[src/rtl/rom_port_arbiter_if.sv]
// Bus bundle between the fetch/load requesters, the arbiter and the ROM.
// Arbiter uses the slave modport; the requester/ROM side uses master.
interface rom_port_arbiter_if #(
    parameter int ADDR_W = 30,
    parameter int DATA_W = 32
);
    // fetch port
    logic              i_req;
    logic [ADDR_W-1:0] i_addr;
    logic              i_gnt;
    logic              i_rvalid;
    logic [DATA_W-1:0] i_rdata;
    logic              i_err;
    // load port
    logic              d_req;
    logic [ADDR_W-1:0] d_addr;
    logic              d_gnt;
    logic              d_rvalid;
    logic [DATA_W-1:0] d_rdata;
    logic              d_err;
    // ROM side
    logic [ADDR_W-1:0] rom_addr;
    logic [DATA_W-1:0] rom_data;

    modport slave (
        input  i_req, i_addr, d_req, d_addr, rom_data,
        output i_gnt, i_rvalid, i_rdata, i_err,
        output d_gnt, d_rvalid, d_rdata, d_err, rom_addr
    );

    modport master (
        output i_req, i_addr, d_req, d_addr, rom_data,
        input  i_gnt, i_rvalid, i_rdata, i_err,
        input  d_gnt, d_rvalid, d_rdata, d_err, rom_addr
    );
endinterface

[src/rtl/rom_port_arbiter.sv]
// Two-port arbiter in front of the single-port instruction ROM.
// Load port wins by default; fetch is forced through after MAX_STALL
// consecutive denied cycles. Responses come exactly one cycle after the
// grant, with out-of-range addresses answered by err=1 and zero data.
module rom_port_arbiter #(
    parameter int ADDR_W    = 30,
    parameter int DATA_W    = 32,
    parameter int ROM_DEPTH = 66,
    parameter int MAX_STALL = 4
) (
    input  logic                clk,
    input  logic                rst,      // async, active low
    rom_port_arbiter_if.slave   bus
);
    localparam int STALL_W = $clog2(MAX_STALL + 1);

    typedef enum logic [1:0] {SEL_NONE, SEL_I, SEL_D} sel_e;

    logic [STALL_W-1:0] stall_q, stall_d;
    logic [ADDR_W-1:0]  addr_hold_q, addr_hold_d;
    sel_e               resp_sel_q, resp_sel_d;
    logic               resp_oob_q, resp_oob_d;

    logic               force_i;
    logic               pick_i, pick_d;
    logic               gnt_i, gnt_d, any_gnt;
    logic [ADDR_W-1:0]  gnt_addr;

    // Arbitration: depends only on requests and the stall counter, never on rom_data.
    always_comb begin
        force_i  = bus.i_req && (stall_q == STALL_W'(MAX_STALL));
        pick_i   = force_i || (!bus.d_req && bus.i_req);
        pick_d   = !force_i && bus.d_req;
        // Grants are suppressed while reset is held; the address mux is not,
        // so rom_addr still follows a pending request.
        gnt_i    = pick_i && rst;
        gnt_d    = pick_d && rst;
        any_gnt  = gnt_i || gnt_d;
        gnt_addr = pick_d ? bus.d_addr : bus.i_addr;
    end

    assign bus.i_gnt    = gnt_i;
    assign bus.d_gnt    = gnt_d;
    // Hold the last granted address when idle so the ROM input does not toggle.
    assign bus.rom_addr = (pick_i || pick_d) ? gnt_addr : addr_hold_q;

    // Next-state for the starvation counter, address hold and response tags.
    always_comb begin
        stall_d = stall_q;
        if (!bus.i_req || gnt_i)
            stall_d = '0;
        else if (stall_q != STALL_W'(MAX_STALL))
            stall_d = stall_q + 1'b1;

        addr_hold_d = any_gnt ? gnt_addr : addr_hold_q;

        resp_sel_d = SEL_NONE;
        if (gnt_d)
            resp_sel_d = SEL_D;
        else if (gnt_i)
            resp_sel_d = SEL_I;

        resp_oob_d = any_gnt && (gnt_addr >= ADDR_W'(ROM_DEPTH));
    end

    // State registers; async reset drops any response in flight.
    always_ff @(posedge clk or negedge rst) begin
        if (!rst) begin
            stall_q     <= '0;
            addr_hold_q <= '0;
            resp_sel_q  <= SEL_NONE;
            resp_oob_q  <= 1'b0;
        end else begin
            stall_q     <= stall_d;
            addr_hold_q <= addr_hold_d;
            resp_sel_q  <= resp_sel_d;
            resp_oob_q  <= resp_oob_d;
        end
    end

    // Response steering: only the owner sees valid/data/err; oob data is forced to 0.
    always_comb begin
        bus.i_rvalid = (resp_sel_q == SEL_I);
        bus.i_err    = (resp_sel_q == SEL_I) && resp_oob_q;
        bus.i_rdata  = ((resp_sel_q == SEL_I) && !resp_oob_q) ? bus.rom_data : '0;
        bus.d_rvalid = (resp_sel_q == SEL_D);
        bus.d_err    = (resp_sel_q == SEL_D) && resp_oob_q;
        bus.d_rdata  = ((resp_sel_q == SEL_D) && !resp_oob_q) ? bus.rom_data : '0;
    end
endmodule

[src/flat_wrapper.sv]
// flat-port wrapper written by rule: the top's interface ports become plain ports
module rom_port_arbiter_flat 
#(
    parameter int ADDR_W    = 30,
    parameter int DATA_W    = 32,
    parameter int ROM_DEPTH = 66,
    parameter int MAX_STALL = 4
)
  (clk, rst, bus_i_req, bus_i_addr, bus_d_req, bus_d_addr, bus_rom_data, bus_i_gnt, bus_i_rvalid, bus_i_rdata, bus_i_err, bus_d_gnt, bus_d_rvalid, bus_d_rdata, bus_d_err, bus_rom_addr);
  rom_port_arbiter_if #(.ADDR_W(ADDR_W), .DATA_W(DATA_W)) bus_i ();
  input  logic clk;
  input  logic rst;
  input wire logic [$bits(bus_i.i_req)-1:0] bus_i_req;
  input wire logic [$bits(bus_i.i_addr)-1:0] bus_i_addr;
  input wire logic [$bits(bus_i.d_req)-1:0] bus_d_req;
  input wire logic [$bits(bus_i.d_addr)-1:0] bus_d_addr;
  input wire logic [$bits(bus_i.rom_data)-1:0] bus_rom_data;
  output wire logic [$bits(bus_i.i_gnt)-1:0] bus_i_gnt;
  output wire logic [$bits(bus_i.i_rvalid)-1:0] bus_i_rvalid;
  output wire logic [$bits(bus_i.i_rdata)-1:0] bus_i_rdata;
  output wire logic [$bits(bus_i.i_err)-1:0] bus_i_err;
  output wire logic [$bits(bus_i.d_gnt)-1:0] bus_d_gnt;
  output wire logic [$bits(bus_i.d_rvalid)-1:0] bus_d_rvalid;
  output wire logic [$bits(bus_i.d_rdata)-1:0] bus_d_rdata;
  output wire logic [$bits(bus_i.d_err)-1:0] bus_d_err;
  output wire logic [$bits(bus_i.rom_addr)-1:0] bus_rom_addr;
  assign bus_i.i_req = bus_i_req;
  assign bus_i.i_addr = bus_i_addr;
  assign bus_i.d_req = bus_d_req;
  assign bus_i.d_addr = bus_d_addr;
  assign bus_i.rom_data = bus_rom_data;
  assign bus_i_gnt = bus_i.i_gnt;
  assign bus_i_rvalid = bus_i.i_rvalid;
  assign bus_i_rdata = bus_i.i_rdata;
  assign bus_i_err = bus_i.i_err;
  assign bus_d_gnt = bus_i.d_gnt;
  assign bus_d_rvalid = bus_i.d_rvalid;
  assign bus_d_rdata = bus_i.d_rdata;
  assign bus_d_err = bus_i.d_err;
  assign bus_rom_addr = bus_i.rom_addr;
  rom_port_arbiter #(.ADDR_W(ADDR_W), .DATA_W(DATA_W), .ROM_DEPTH(ROM_DEPTH), .MAX_STALL(MAX_STALL)) u_core (.clk(clk), .rst(rst), .bus(bus_i));
endmodule
[config.mk]
export PLATFORM = asap7
export DESIGN_NAME = rom_port_arbiter_flat
export DESIGN_NICKNAME = d
export VERILOG_FILES = /design/src/rtl/rom_port_arbiter_if.sv /design/src/rtl/rom_port_arbiter.sv /design/src/flat_wrapper.sv
export SDC_FILE = /design/constraint.sdc
export NUM_CORES = 1
export LEC_CHECK = 0
export ABC_AREA = 1
export BUFFER_PORTS_ARGS = -buffer_cell BUFx2_ASAP7_75t_R
export CAP_MARGIN = 10
export CORE_MARGIN = 2
export CORE_UTILIZATION = 48
export CORNER = WC
export CTS_CLUSTER_SIZE = 24
export DETAILED_ROUTE_END_ITERATION = 8
export HOLD_SLACK_MARGIN = 2.0
export PLACE_DENSITY_LB_ADDON = 0.25
export SKIP_CTS_REPAIR_TIMING = 1
export SYNTH_ARGS = -nofsm -noshare
export SYNTH_HDL_FRONTEND = slang
export SYNTH_SLANG_ARGS = --single-unit
[constraint.sdc]
# times in ps, capacitances in fF
create_clock -name clk -period 509 [get_ports clk]
set_input_delay 101.8 -clock clk [delete_from_list [all_inputs] [get_ports clk]]
set_output_delay 101.8 -clock clk [all_outputs]
set_load 1 [all_outputs]
[asap7_excerpts/config.mk]
# Some lines of asap7/config.mk
# A value set with ?= is a default, which the design's own settings replace.
export DONT_USE_CELLS          = *x1p*_ASAP7* *xp*_ASAP7*
export DONT_USE_CELLS          += SDF* ICG*
export MIN_ROUTING_LAYER       ?= M2
export MIN_CLK_ROUTING_LAYER   ?= M4
export MAX_ROUTING_LAYER       ?= M7
[asap7_excerpts/tech.lef]
# Some lines of asap7/lef/asap7_tech_1x_201209.lef
LAYER M2
  TYPE ROUTING ;
  DIRECTION HORIZONTAL ;
  WIDTH 0.018 ;
  PITCH 0.045 0.036 ;
END M2
LAYER M3
  TYPE ROUTING ;
  DIRECTION VERTICAL ;
  PITCH 0.036 ;
  WIDTH 0.018 ;
END M3
LAYER M4
  TYPE ROUTING ;
  DIRECTION HORIZONTAL ;
  PITCH 0.048 ;
  WIDTH 0.024 ;
END M4
LAYER M5
  TYPE ROUTING ;
  DIRECTION VERTICAL ;
  PITCH 0.048 ;
  WIDTH 0.024 ;
END M5
LAYER M6
  TYPE ROUTING ;
  DIRECTION HORIZONTAL ;
  PITCH 0.064 ;
  WIDTH 0.032 ;
END M6
LAYER M7
  TYPE ROUTING ;
  DIRECTION VERTICAL ;
  PITCH 0.064 ;
  WIDTH 0.032 ;
  TYPE ROUTING ;
  DIRECTION VERTICAL ;
END M7
# Some lines of asap7/lef/asap7sc7p5t_28_R_1x_220121a.lef
SITE asap7sc7p5t
  CLASS CORE ;
  SIZE 0.054 BY 0.270 ;
END asap7sc7p5t
[asap7_excerpts/setRC.tcl]
# Some lines of asap7/setRC.tcl
# kohm/um and fF/um, for estimates until the routed wires are extracted.
set_layer_rc -layer M2 -resistance 4.62311E-02 -capacitance 1.84542E-01
set_layer_rc -layer M3 -resistance 3.63251E-02 -capacitance 1.53955E-01
set_layer_rc -layer M4 -resistance 2.03083E-02 -capacitance 1.89434E-01
set_layer_rc -layer M5 -resistance 1.93005E-02 -capacitance 1.71593E-01
set_layer_rc -layer M6 -resistance 1.18619E-02 -capacitance 1.76146E-01
set_layer_rc -layer M7 -resistance 1.25311E-02 -capacitance 1.47030E-01
set_wire_rc -signal -resistance 3.23151E-02 -capacitance 1.73323E-01
set_wire_rc -clock -resistance 5.13971E-02 -capacitance 1.44549E-01
[asap7_excerpts/cells.lib]
/* An excerpt, not the whole library; the values are those that the flow read. Cells: for some kinds
   of gate, the type with the most instances after synthesis (run 1). It also covers part of the
   worst setup path after layout (run 1). Delay tables are given for some arcs of that path, cut to
   the rows and columns near its slews and loads. Further tables are examples, with their first few
   index points only. All files have the units and conditions of the first. Other cells, attributes
   and tables are omitted. */
/* asap7/lib/NLDM/asap7sc7p5t_AO_RVT_SS_nldm_211120.lib.gz */
library (asap7sc7p5t_AO_RVT_SS_nldm_211120) {
  delay_model : table_lookup;
  capacitive_load_unit (1,ff);
  leakage_power_unit : "1pW";
  time_unit : "1ps";
  voltage_unit : "1V";
  input_threshold_pct_fall : 50;
  input_threshold_pct_rise : 50;
  nom_temperature : 100;
  nom_voltage : 0.63;
  output_threshold_pct_fall : 50;
  output_threshold_pct_rise : 50;
  slew_lower_threshold_pct_fall : 10;
  slew_lower_threshold_pct_rise : 10;
  slew_upper_threshold_pct_fall : 90;
  slew_upper_threshold_pct_rise : 90;
  operating_conditions (PVT_0P63V_100C) {
    process : 1;
    temperature : 100;
    voltage : 0.63;
  }
  lu_table_template (delay_template_7x7_x1) {
    variable_1 : input_net_transition;
    variable_2 : total_output_net_capacitance;
  }
  cell (AO21x1_ASAP7_75t_R) {
    area : 0.08748;
    pin (Y) {
      direction : output;
      function : "(A1 * A2) + (B)";
      max_capacitance : 46.08;
      timing () {
        related_pin : "A1";
        timing_sense : positive_unate;
        timing_type : combinational;
        cell_fall (delay_template_7x7_x1) {
          index_1 ("10, 20, 40");
          index_2 ("0.72, 1.44, 2.88");
          values ( \
            "31.0481, 35.7188, 43.6294", \
            "33.9511, 38.566, 46.5066", \
            "39.9389, 44.5827, 52.5318" \
          );
        }
      }
    }
    pin (A1) {
      direction : input;
      capacitance : 0.514506;
    }
    pin (A2) {
      direction : input;
      capacitance : 0.528252;
    }
    pin (B) {
      direction : input;
      capacitance : 0.529141;
    }
  }
}
/* asap7/lib/NLDM/asap7sc7p5t_INVBUF_RVT_SS_nldm_220122.lib.gz */
library (asap7sc7p5t_INVBUF_RVT_SS_nldm_211120) {
  lu_table_template (delay_template_7x7_x1) {
    variable_1 : input_net_transition;
    variable_2 : total_output_net_capacitance;
  }
  cell (BUFx6f_ASAP7_75t_R) {
    area : 0.1458;
    pin (Y) {
      direction : output;
      function : "A";
      max_capacitance : 184.32;
      timing () {
        related_pin : "A";
        timing_sense : positive_unate;
        timing_type : combinational;
        cell_rise (delay_template_7x7_x1) {
          index_1 ("20, 40, 80");
          index_2 ("2.88, 5.76, 11.52");
          values ( \
            "26.0903, 29.8465, 36.5101", \
            "32.6793, 36.4116, 43.1712", \
            "41.9632, 45.89, 52.7456" \
          );
        }
      }
    }
    pin (A) {
      direction : input;
      capacitance : 1.11924;
    }
  }
  cell (INVx1_ASAP7_75t_R) {
    area : 0.04374;
    leakage_power () {
      value : 707.158;
    }
    pin (Y) {
      direction : output;
      function : "!A";
      max_capacitance : 46.08;
    }
    pin (A) {
      direction : input;
      capacitance : 0.578766;
    }
  }
  cell (INVx3_ASAP7_75t_R) {
    area : 0.0729;
    pin (Y) {
      direction : output;
      function : "!A";
      max_capacitance : 92.16;
      timing () {
        related_pin : "A";
        timing_sense : negative_unate;
        timing_type : combinational;
        cell_rise (delay_template_7x7_x1) {
          index_1 ("20, 40, 80, 160");
          index_2 ("1.44, 2.88");
          values ( \
            "12.6526, 16.4988", \
            "16.6741, 22.0196", \
            "21.7425, 29.1648", \
            "28.1855, 38.4913" \
          );
        }
      }
    }
    pin (A) {
      direction : input;
      capacitance : 1.64217;
    }
  }
}
/* asap7/lib/NLDM/asap7sc7p5t_OA_RVT_SS_nldm_211120.lib.gz */
library (asap7sc7p5t_OA_RVT_SS_nldm_211120) {
  lu_table_template (delay_template_7x7_x1) {
    variable_1 : input_net_transition;
    variable_2 : total_output_net_capacitance;
  }
  cell (OAI21x1_ASAP7_75t_R) {
    area : 0.11664;
    pin (Y) {
      direction : output;
      function : "(!A1 * !A2) + (!B)";
      max_capacitance : 46.08;
      timing () {
        related_pin : "A1";
        timing_sense : negative_unate;
        timing_type : combinational;
        cell_rise (delay_template_7x7_x1) {
          index_1 ("10, 20");
          index_2 ("1.44, 2.88");
          values ( \
            "21.1769, 30.4519", \
            "24.2141, 33.5061" \
          );
        }
      }
    }
    pin (A1) {
      direction : input;
      capacitance : 1.02824;
    }
    pin (A2) {
      direction : input;
      capacitance : 0.874367;
    }
    pin (B) {
      direction : input;
      capacitance : 1.16756;
    }
  }
}
/* asap7/lib/NLDM/asap7sc7p5t_SEQ_RVT_SS_nldm_220123.lib */
library (asap7sc7p5t_SEQ_RVT_SS_nldm_220123) {
  lu_table_template (delay_template_7x7) {
    variable_1 : input_net_transition;
    variable_2 : total_output_net_capacitance;
  }
  cell (DFFASRHQNx1_ASAP7_75t_R) {
    area : 0.37908;
    pin (QN) {
      direction : output;
      function : "IQN";
      max_capacitance : 46.08;
      timing () {
        related_pin : "CLK";
        timing_sense : non_unate;
        timing_type : rising_edge;
        cell_fall (delay_template_7x7) {
          index_1 ("20, 40, 80");
          index_2 ("0.72, 1.44, 2.88");
          values ( \
            "85.879, 95.2297, 109.433", \
            "92.7843, 102.134, 116.347", \
            "103.8, 113.186, 127.4" \
          );
        }
      }
    }
    pin (CLK) {
      direction : input;
      capacitance : 0.433982;
    }
    pin (D) {
      direction : input;
      capacitance : 0.527811;
    }
    pin (RESETN) {
      direction : input;
      capacitance : 0.704025;
    }
    pin (SETN) {
      direction : input;
      capacitance : 1.02641;
    }
    ff (IQN,IQNN) {
      clear : "!SETN";
      clocked_on : "CLK";
      next_state : "!D";
      preset : "!RESETN";
    }
  }
}
/* asap7/lib/NLDM/asap7sc7p5t_SIMPLE_RVT_SS_nldm_211120.lib.gz */
library (asap7sc7p5t_SIMPLE_RVT_SS_nldm_211120) {
  lu_table_template (delay_template_7x7_x1) {
    variable_1 : input_net_transition;
    variable_2 : total_output_net_capacitance;
  }
  power_lut_template (power_template_7x7_x1) {
    variable_1 : input_transition_time;
    variable_2 : total_output_net_capacitance;
  }
  cell (AND3x1_ASAP7_75t_R) {
    area : 0.08748;
    leakage_power () {
      value : 1507.8;
    }
    pin (Y) {
      direction : output;
      function : "(A * B * C)";
      max_capacitance : 46.08;
      internal_power () {
        related_pin : "C";
        rise_power (power_template_7x7_x1) {
          index_1 ("5, 10, 20");
          index_2 ("0.72, 1.44");
          values ( \
            "0.080771, 0.0837725", \
            "0.0788434, 0.0817782", \
            "0.0761583, 0.0789073" \
          );
        }
      }
    }
    pin (A) {
      direction : input;
      capacitance : 0.548668;
    }
    pin (B) {
      direction : input;
      capacitance : 0.511133;
    }
    pin (C) {
      direction : input;
      capacitance : 0.510343;
    }
  }
  cell (NAND2x1_ASAP7_75t_R) {
    area : 0.08748;
    leakage_power () {
      value : 1019.9;
    }
    pin (Y) {
      direction : output;
      function : "(!A) + (!B)";
      max_capacitance : 46.08;
      internal_power () {
        related_pin : "B";
        rise_power (power_template_7x7_x1) {
          index_1 ("5, 10, 20");
          index_2 ("0.72, 1.44, 2.88");
          values ( \
            "0.154834, 0.159677, 0.1632", \
            "0.148475, 0.154539, 0.158739", \
            "0.143537, 0.146808, 0.152931" \
          );
        }
      }
    }
    pin (A) {
      direction : input;
      capacitance : 0.924899;
    }
    pin (B) {
      direction : input;
      capacitance : 0.924444;
    }
  }
  cell (NAND2x2_ASAP7_75t_R) {
    area : 0.1458;
    pin (Y) {
      direction : output;
      function : "(!A) + (!B)";
      max_capacitance : 92.16;
      timing () {
        related_pin : "B";
        timing_sense : negative_unate;
        timing_type : combinational;
        cell_fall (delay_template_7x7_x1) {
          index_1 ("20, 40");
          index_2 ("1.44, 2.88");
          values ( \
            "13.8464, 17.4987", \
            "17.7914, 22.8616" \
          );
        }
      }
    }
    pin (A) {
      direction : input;
      capacitance : 1.79122;
    }
    pin (B) {
      direction : input;
      capacitance : 1.91095;
    }
  }
  cell (NOR2x1_ASAP7_75t_R) {
    area : 0.08748;
    leakage_power () {
      value : 1352.53;
    }
    pin (Y) {
      direction : output;
      function : "(!A * !B)";
      max_capacitance : 46.08;
    }
    pin (A) {
      direction : input;
      capacitance : 0.940205;
    }
    pin (B) {
      direction : input;
      capacitance : 0.955654;
    }
  }
}
# Word-level counts from Yosys, hierarchy flattened
# Cells that the tools add are included.
# W data, S select, Z words.
[totals]
reg_bits = 36
latch_bits = 0
ramBits = 0
mem_bits_ro = 0
wordCells = 37
memories = 0
[op_classes]
n_addsub = 1
n_mul = 0
n_div = 0
n_lt_le_gt_ge = 1
eq_ne = 4
shift = 0
mux = 8
n_bitwise = 0
n_reduce_logical = 19
[ops]
columns = ["op", "count"]
rows = [
  ["$mux W32", 2],
  ["$mux W30", 2],
  ["$ge A30 B7 Y1 const B", 1],
  ["$logic_and A1 B1 Y1", 10],
  ["$mux W3", 2],
  ["$logic_not A1 Y1", 4],
  ["$logic_or A1 B1 Y1", 4],
  ["$add A3 B1 Y3 const B", 1],
  ["$eq A3 B3 Y1 const B", 1],
  ["$ne A3 B3 Y1 const B", 1],
  ["$eq A2 B1 Y1 const B", 1],
  ["$eq A2 B2 Y1 const B", 1],
  ["$mux W2", 1],
  ["$reduce_bool A2 Y1", 1],
  ["$mux W1", 1],
]

# Depth between registers and ports, before layout
# Gate-level depths: netlist (run 1).
[depth]
word_depth = 7
ltp_mapped = 12

# Least setup slack after synthesis (run 1)
# OpenSTA, ideal clock, no wires.
[synth_timing]
path_kind = "reg2out"
from = "register u_core.stall_q[2]"
to = "output port bus_rom_addr[6]"
t_arrival_ps = 366.0
required_time_ps = 407.2
slack_ps = 41.2
path_stages_with_launch = 9
path_cell_list = "DFFASRHQNx1 > INVx3 > NAND2x2 > OAI21x1 > BUFx5 > AND2x2 > AOI21x1 > INVx1 > AO21x1"
[synth_between]
elab_chain_len = 6
word_cells_on_any_way = 8
cone_classes = "eq/ne: 1; mux: 2; reduce/logical: 5"
[synth_lines]
columns = ["item", "line_no", "text"]
rows = [
  ["start, declared", "rom_port_arbiter.sv:19", "logic [STALL_W-1:0] stall_q, stall_d;"],
  ["start signal, assigned", "rom_port_arbiter.sv:74", "stall_q <= stall_d;"],
  ["$eq A3 B3 Y1 *", "rom_port_arbiter.sv:31", "force_i = bus.i_req && (stall_q == STALL_W'(MAX_STALL));"],
  ["$logic_and A1 B1 Y1 *", "rom_port_arbiter.sv:31", ""],
  ["$logic_not A1 Y1", "rom_port_arbiter.sv:33", "pick_d = !force_i && bus.d_req;"],
  ["$logic_and A1 B1 Y1", "rom_port_arbiter.sv:33", ""],
  ["$mux W30 or $logic_or A1 B1 Y1 (tied branches)", "rom_port_arbiter.sv:39, rom_port_arbiter.sv:45", ""],
  ["$mux W30 *", "rom_port_arbiter.sv:45", "assign bus.rom_addr = (pick_i || pick_d) ? gnt_addr : addr_hold_q;"],
  ["end, declared", "flat_wrapper.sv:26", "output wire logic [$bits(bus_i.rom_addr)-1:0] bus_rom_addr;"],
]
# Mark *: on every way between the ends. The rest lies on a longest branch, timed or not.

# Worst setup path after layout (run 1)
[layout_timing]
from = "register u_core.stall_q[2]"
to = "output port bus_rom_addr[21]"
# Same word-level chain as after synthesis.

# The excerpt's cells in the synthesized netlist (run 1)
[synth_cells_by_type]
columns = ["cell_type", "count", "total_area_um2"]
rows = [
  ["NAND2x1", 80, 6.998],
  ["INVx1", 73, 3.193],
  ["AND3x1", 69, 6.036],
  ["NOR2x1", 68, 5.949],
  ["AO21x1", 55, 4.811],
  ["DFFASRHQNx1", 36, 13.647],
  ["NAND2x2", 5, 0.729],
  ["BUFx6f", 4, 0.583],
  ["OAI21x1", 3, 0.350],
  ["INVx3", 1, 0.073],
  ["other types (11)", 61, 5.686],
  ["all cells", 455, 48.056],
]

# Worst setup path after layout (run 1), arc by arc
# Extracted parasitics: loads include the wires, and delays are computed at the effective capacitance, not at the whole load.
[layout_path_start]
path_kind = "reg2out"
launch_clk_at_ps = 77.4
[layout_path_arcs]
columns = ["cell_type", "arc", "edge_in_out", "input_wire_delay_ps", "input_transition_ps", "fanout", "output_load_fF", "cell_delay_ps"]
rows = [
  ["DFFASRHQNx1", "CLK to QN", "rise to fall", 0.0, 52.2, 2, 2.30, 113.9],
  ["INVx3", "A to Y", "fall to rise", 0.1, 54.7, 2, 2.76, 24.0],
  ["NAND2x2", "B to Y", "rise to fall", 0.3, 28.5, 2, 1.85, 16.7],
  ["OAI21x1", "A1 to Y", "fall to rise", 0.2, 17.9, 2, 1.78, 25.7],
  ["BUFx6f", "A to Y", "rise to rise", 0.1, 37.2, 5, 8.36, 37.9],
  ["BUFx6f", "A to Y", "rise to rise", 1.6, 27.9, 10, 11.18, 37.9],
  ["NAND2x1", "B to Y", "rise to fall", 1.8, 34.7, 1, 1.04, 18.6],
  ["NAND2x1", "A to Y", "fall to rise", 0.1, 20.1, 2, 1.84, 27.7],
  ["INVx1", "A to Y", "rise to fall", 0.1, 37.1, 2, 1.33, 21.7],
  ["AO21x1", "A1 to Y", "fall to fall", 0.1, 22.6, 1, 0.54, 33.5],
  ["BUFx2", "A to Y", "fall to fall", 0.0, 14.6, 1, 1.24, 30.3],
]
[layout_capture]
t_arrival_ps = 470.2
required_time_ps = 407.2
slack_ps = -63.0

==> flow_metrics.tcl, run 1 <==
set metrics [dict create \
    synth_flop_cell "DFFASRHQNx1" \
    worst_pin_slew_ps 248.8 \
    layout_min_cycle_time_ps 572.0 \
    critPathArrivalTime_ps 470 \
    finalCritPeriodShare 1.124 \
    drv_cap 0 \
    netlist.area_leader.share 0.2840 \
    drc 0 \
    clockBufferDepth 2 \
    grt_pass1_wl_um 2171 \
    whs_path_depth 2 \
    first_pass_iters 3 \
    synthToLayoutAreaGrowth_pct 40.81 \
    cts_tree "built" \
    fp.coreArea_sq_um 96.58 \
    worst_slack_ps -62.98 \
    min_from "rst" \
    p_per_area_mw_per_mm2 2967 \
    route.m3.wl_um 645 \
    worst-setup-path-type "register to output port" \
    first_iter_violations 93 \
    reg2reg_from "u_core.stall_q[1]" \
    syn-mean-instance-area_sq_um 0.1056 \
    wirelength_m2_um 509 \
    syn_inst 455 \
    clkTransAtPathRegs_ps 52 \
    synth_top_area_cell "DFFASRHQNx1" \
    hold_end "u_core.resp_sel_q[0]" \
    port_buffers 195 \
    dp_hpwl_um 1189 \
    multi_input_area_sq_um 28.24 \
    yosysWarnings 1 \
    routed_wl_um 1468 \
    crit_required_ps 407 \
    wire_per_inst_um 1.911 \
    ys_seq_elements 36 \
    fill_cells 577 \
    cp_max_fo 10 \
    tns_ps -1516 \
    cts_buffers 5 \
    hold_viol 0 \
    gr-usage-all-layers 0.08378 \
    grt.overflow.total 0 \
    viasPerCell 5.974 \
    cts_sinks 36 \
    ant_nets 0 \
    setup_violations 30 \
    cts_max_level 2 \
    r2r_setup_slack_ps 36 \
    failed_checks "negative setup slack" \
    initial_utilization 0.4976 \
    synthArstFlopShare 1.000 \
    num_rows 36 \
    io-pin-count 196 \
    netlist_area_sq_um 48.06 \
    antenna_cells 0 \
    final_util 0.7006 \
    synth.most_common_cell "NAND2x1" \
    fp.dieH_um 14.01 \
    crit_path_end_kind "output port" \
    ys_types 21 \
    die_area_sq_um 196.1 \
    vdd_drop_max_mv 1.180 \
    hold-worst-slack_ps 56.62 \
    root_buffer "BUFx2" \
    grt_pass1_vias 4267 \
    rsz0062_at_grt "yes" \
    reg2regPathDepth 13 \
    critPathLaunchType "register" \
    skew_ps 7.891 \
    drive_gt1_frac 0.3764 \
    status "finished, violations left" \
    fp.dieW_um 14.01 \
    route.m4.wl_um 195 \
    place_congestion 0.5649 \
    num_vias 4588 \
    total_power_mw 0.2008 \
    slew_violations 0 \
    critical_path.reg2reg.endpoint "u_core.resp_oob_q" \
    place_ws_ps 6.546 \
    ys_top_cells_by_area "DFFASRHQNx1, NAND2x1, AND3x1" \
    slew_headroom 0.2226 \
    clock_latency_ps 78 \
    max_freq_ghz 1.748 \
    leakagePower_nw 748.2 \
    synthTopCellsByCount "NAND2x1, INVx1, AND3x1" \
    hold_path_class "input port to register" \
    layout.area.seq_sq_um 13.65 \
    grt_start_max_net_pins 66 \
    synth_seq_area_share 0.2840 \
    final_net_count 791 \
]
critical path: stages (launching register included):
cell and delay (ps):
DFFASRHQNx1 114, INVx3 24, NAND2x2 17, OAI21x1 26, BUFx6f 38, BUFx6f 38, NAND2x1 19, NAND2x1 28
INVx1 22, AO21x1 34, BUFx2 30
per-layer routing:
layer  global-route usage  up-vias  part of all wire
M6                      0        0                 0
M1                      -     1845                 -
M5                0.03439        0             0.080
M2                 0.1646     2309              0.35
M4                0.05030      111              0.13
M3                 0.1626      323              0.44
M7                      0        -                 0
state kept, by name (all words and copies together) (netlist names):
name	count
u_core.addr_hold_q	30
u_core.stall_q	3
u_core.resp_sel_q	2
u_core.resp_oob_q	1
stage by stage:
step                cell area, sq um  cells
floorplan                      49.59    490
global placement               64.66    742
detailed placement             64.66    742
CTS                            65.52    750
global route                   67.67    768
finish                         67.67    768
logic make-up after synthesis:
group           Yosys count  share of synthesized area
simple gates            238                     0.4424
flops                    36                     0.2840
other cells               1                  0.0009102
compound gates           72                     0.1408
xor+xnor                  1                   0.003337
buf+inv                 107                     0.1286
worst max path at each step:
stage / startpoint / to / slack [ps] / cells after the start
after global routing: u_core.stall_q[1] / bus_rom_addr[6] / -81 / 10
after detailed placement: bus_i_req / bus_rom_addr[13] / 7 / 10
after global placement: bus_i_req / bus_rom_addr[17] / 12 / 10
final: u_core.stall_q[2] / bus_rom_addr[21] / -63 / 10
after CTS: u_core.stall_q[2] / bus_rom_addr[16] / -73 / 9
after floorplan: u_core.stall_q[2] / bus_rom_addr[6] / 41 / 8
placed cells by master, fill, tap and decap left out:
cell and count:
BUFx10 3, BUFx2 214, BUFx3 9, BUFx4f 1, XOR2x2 1, INVx3 2
DFFASRHQNx1 36, NAND2x2 6, AND2x2 12, BUFx8 1, OAI21x1 3, NAND2x1 79
TIEHIx1 36, AOI21x1 12, BUFx12f 1, INVx6 1, AND3x1 69, INVx2 1
OA21x2 2, BUFx5 3, NOR2x1 68, AO21x1 55, BUFx6f 5, INVx1 72
NOR3x1 2, OR3x1 2
layout make-up:
type | instances | share of cell area
multi-input combinational | 311 | 0.4174
timing repair buffer | 230 | 0.2644
sequential | 36 | 0.2017
inverter | 75 | 0.04956
tap | 72 | 0.03103
tie | 36 | 0.02327
clock buffer | 7 | 0.01099
clock inverter | 1 | 0.001724
report_power, final:
group          leakage (nW)  switching [mW]  internal [mW]
Clock                  14.4          0.0231         0.0207
Combinational           649          0.0439         0.0433
Sequential             84.7         0.00676         0.0622
(Power assumes the default switching activity.)
==> run 2, diff against run 1 <==
Settings changed: CORE_UTILIZATION 48 to 23.
==> flow_metrics.tcl, run 2 (synthesized netlist as in run 1, its figures left out) <==
set metrics [dict create \
    status "finished, violations left" \
    failed_checks "negative setup slack" \
    cts_sinks 36 \
    critical_path.reg2reg.endpoint "u_core.resp_oob_q" \
    fill_cells 1075 \
    rsz0062_at_grt "yes" \
    reg2regPathDepth 12 \
    num_vias 4625 \
    grt.overflow.total 0 \
    fp.coreArea_sq_um 201.7 \
    largest_reg_flops 30 \
    drv_cap 0 \
    io-pin-count 196 \
    first_iter_violations 104 \
    finalCritPeriodShare 1.125 \
    clock_latency_ps 79 \
    drive_gt1_frac 0.3975 \
    root_buffer "BUFx4" \
    grt_start_max_net_pins 66 \
    worst-setup-path-type "register to output port" \
    wire_per_inst_um 1.979 \
    antenna_cells 0 \
    cp_num_buf_inv 4 \
    port_buffers 195 \
    hold_viol 0 \
    top_regs "u_core.addr_hold_q: 30 flops, u_core.stall_q: 3 flops, u_core.resp_sel_q: 2 flops" \
    worstSetupPathDepth 9 \
    ant_nets 0 \
    r2r_setup_slack_ps 33 \
    critPathLaunchType "register" \
    gr-usage-all-layers 0.05321 \
    routed_wl_um 1625 \
    total_power_mw 0.2078 \
    layout_min_cycle_time_ps 572.9 \
    final_cell_mix "BUFx2, NAND2x1, INVx1, AND3x1, NOR2x1" \
    initial_utilization 0.2383 \
    fp.dieH_um 18.45 \
    slew_headroom 0.2967 \
    synthToLayoutAreaGrowth_pct 47.63 \
    clockBufferDepth 2 \
    fp.dieW_um 18.45 \
    cp_cell_sequence "NAND2x2, OAI21x1, BUFx6f, BUFx12f, BUFx12f, AND2x2, AOI21x1, AOI21x1, BUFx3" \
    clkTransAtPathRegs_ps 33 \
    vdd_drop_max_mv 1.367 \
    drc 0 \
    grt_pass1_vias 4189 \
    reg2reg_from "u_core.stall_q[0]" \
    cts_max_level 2 \
    worst_pin_slew_ps 225.0 \
    slowest_stage "DFFASRHQNx1" \
    slowest_delay_ps 120 \
    final_util 0.3518 \
    skew_ps 3.027 \
    num_rows 52 \
    first_pass_iters 4 \
    crit_required_ps 407 \
    max_freq_ghz 1.746 \
    setup_violations 31 \
    viasPerCell 5.633 \
    place_congestion 0.5205 \
    cts_buffers 5 \
    crit_path_end_kind "output port" \
    cp_top_family "buffers and inverters" \
    p_per_area_mw_per_mm2 2929 \
    worst_slack_ps -63.88 \
    critPathArrivalTime_ps 471 \
    hold_path_class "input port to asynchronous set/reset pin" \
    slew_violations 0 \
    leakagePower_nw 787.6 \
    dp_hpwl_um 1322 \
    final_area_sq_um 70.95 \
    final_common_cell "BUFx2" \
    cp_max_fo 6 \
    place_area_sq_um 65.79 \
    regMostFlops "u_core.addr_hold_q" \
    cts_tree "built" \
    die_area_sq_um 340.6 \
    final_net_count 812 \
    grt_pass1_wl_um 2355 \
]
## run 2: cell type report
class	instances	area [sq um]	area share
sequential	36	13.65	0.1924
clock buffer	7	0.7873	0.01110
timing repair buffer	251	19.95	0.2811
clock inverter	1	0.07290	0.001028
tap	104	3.033	0.04275
tie	36	1.575	0.02219
multi-input combinational	311	28.53	0.4022
inverter	75	3.353	0.04727
## run 2: worst max-delay path by stage
stage                 endpoint  slack (ps)              start
2_1_floorplan  bus_rom_addr[6]          41  u_core.stall_q[2]
3_3_place_gp   bus_rom_addr[3]          12          bus_i_req
3_5_place_dp   bus_rom_addr[6]          12          bus_i_req
4_1_cts        bus_rom_addr[6]         -77  u_core.stall_q[0]
5_1_grt        bus_rom_addr[0]         -82  u_core.stall_q[0]
6_report       bus_rom_addr[5]         -64  u_core.stall_q[0]
## run 2: through the flow
stage / setup TNS [ps] / std cells / hold slack (ps) / worst slack (ps)
detailed placement: 0 / 776 / 103.8 / 12.31
global route: -2229 / 821 / 14.60 / -82.22
CTS: -1949 / 784 / 17.13 / -77.39
floorplan: 0 / 490 / 73.55 / 41.19
global placement: 0 / 776 / 100.9 / 11.81
finish: -1660 / 821 / 17.76 / -63.88
## run 2: power by group
group / total, mW / switching, mW / internal, mW
logic: 0.0924 / 0.0449 / 0.0468
clock network: 0.0457 / 0.0232 / 0.0224
registers: 0.0697 / 0.00716 / 0.0624
## run 2: worst register-to-register path, stage by stage (launching register included)
cell and delay (ps):
DFFASRHQNx1 120, NAND2x2 40, OAI21x1 25, BUFx6f 37
BUFx10 41, NAND2x1 22, NAND2x1 19, BUFx2 32
NAND2x1 20, NOR2x1 21, NAND2x1 26, NOR3x1 27
AOI21x1 20
## run 2: per-layer routing
layer,vias to the layer above,global-route usage,routed length [um]
M7,-,0,0
M6,0,0,0
M5,0,0.01674,68
M4,58,0.04668,280
M3,327,0.08673,640
M2,2353,0.1149,635
M1,1887,-,-
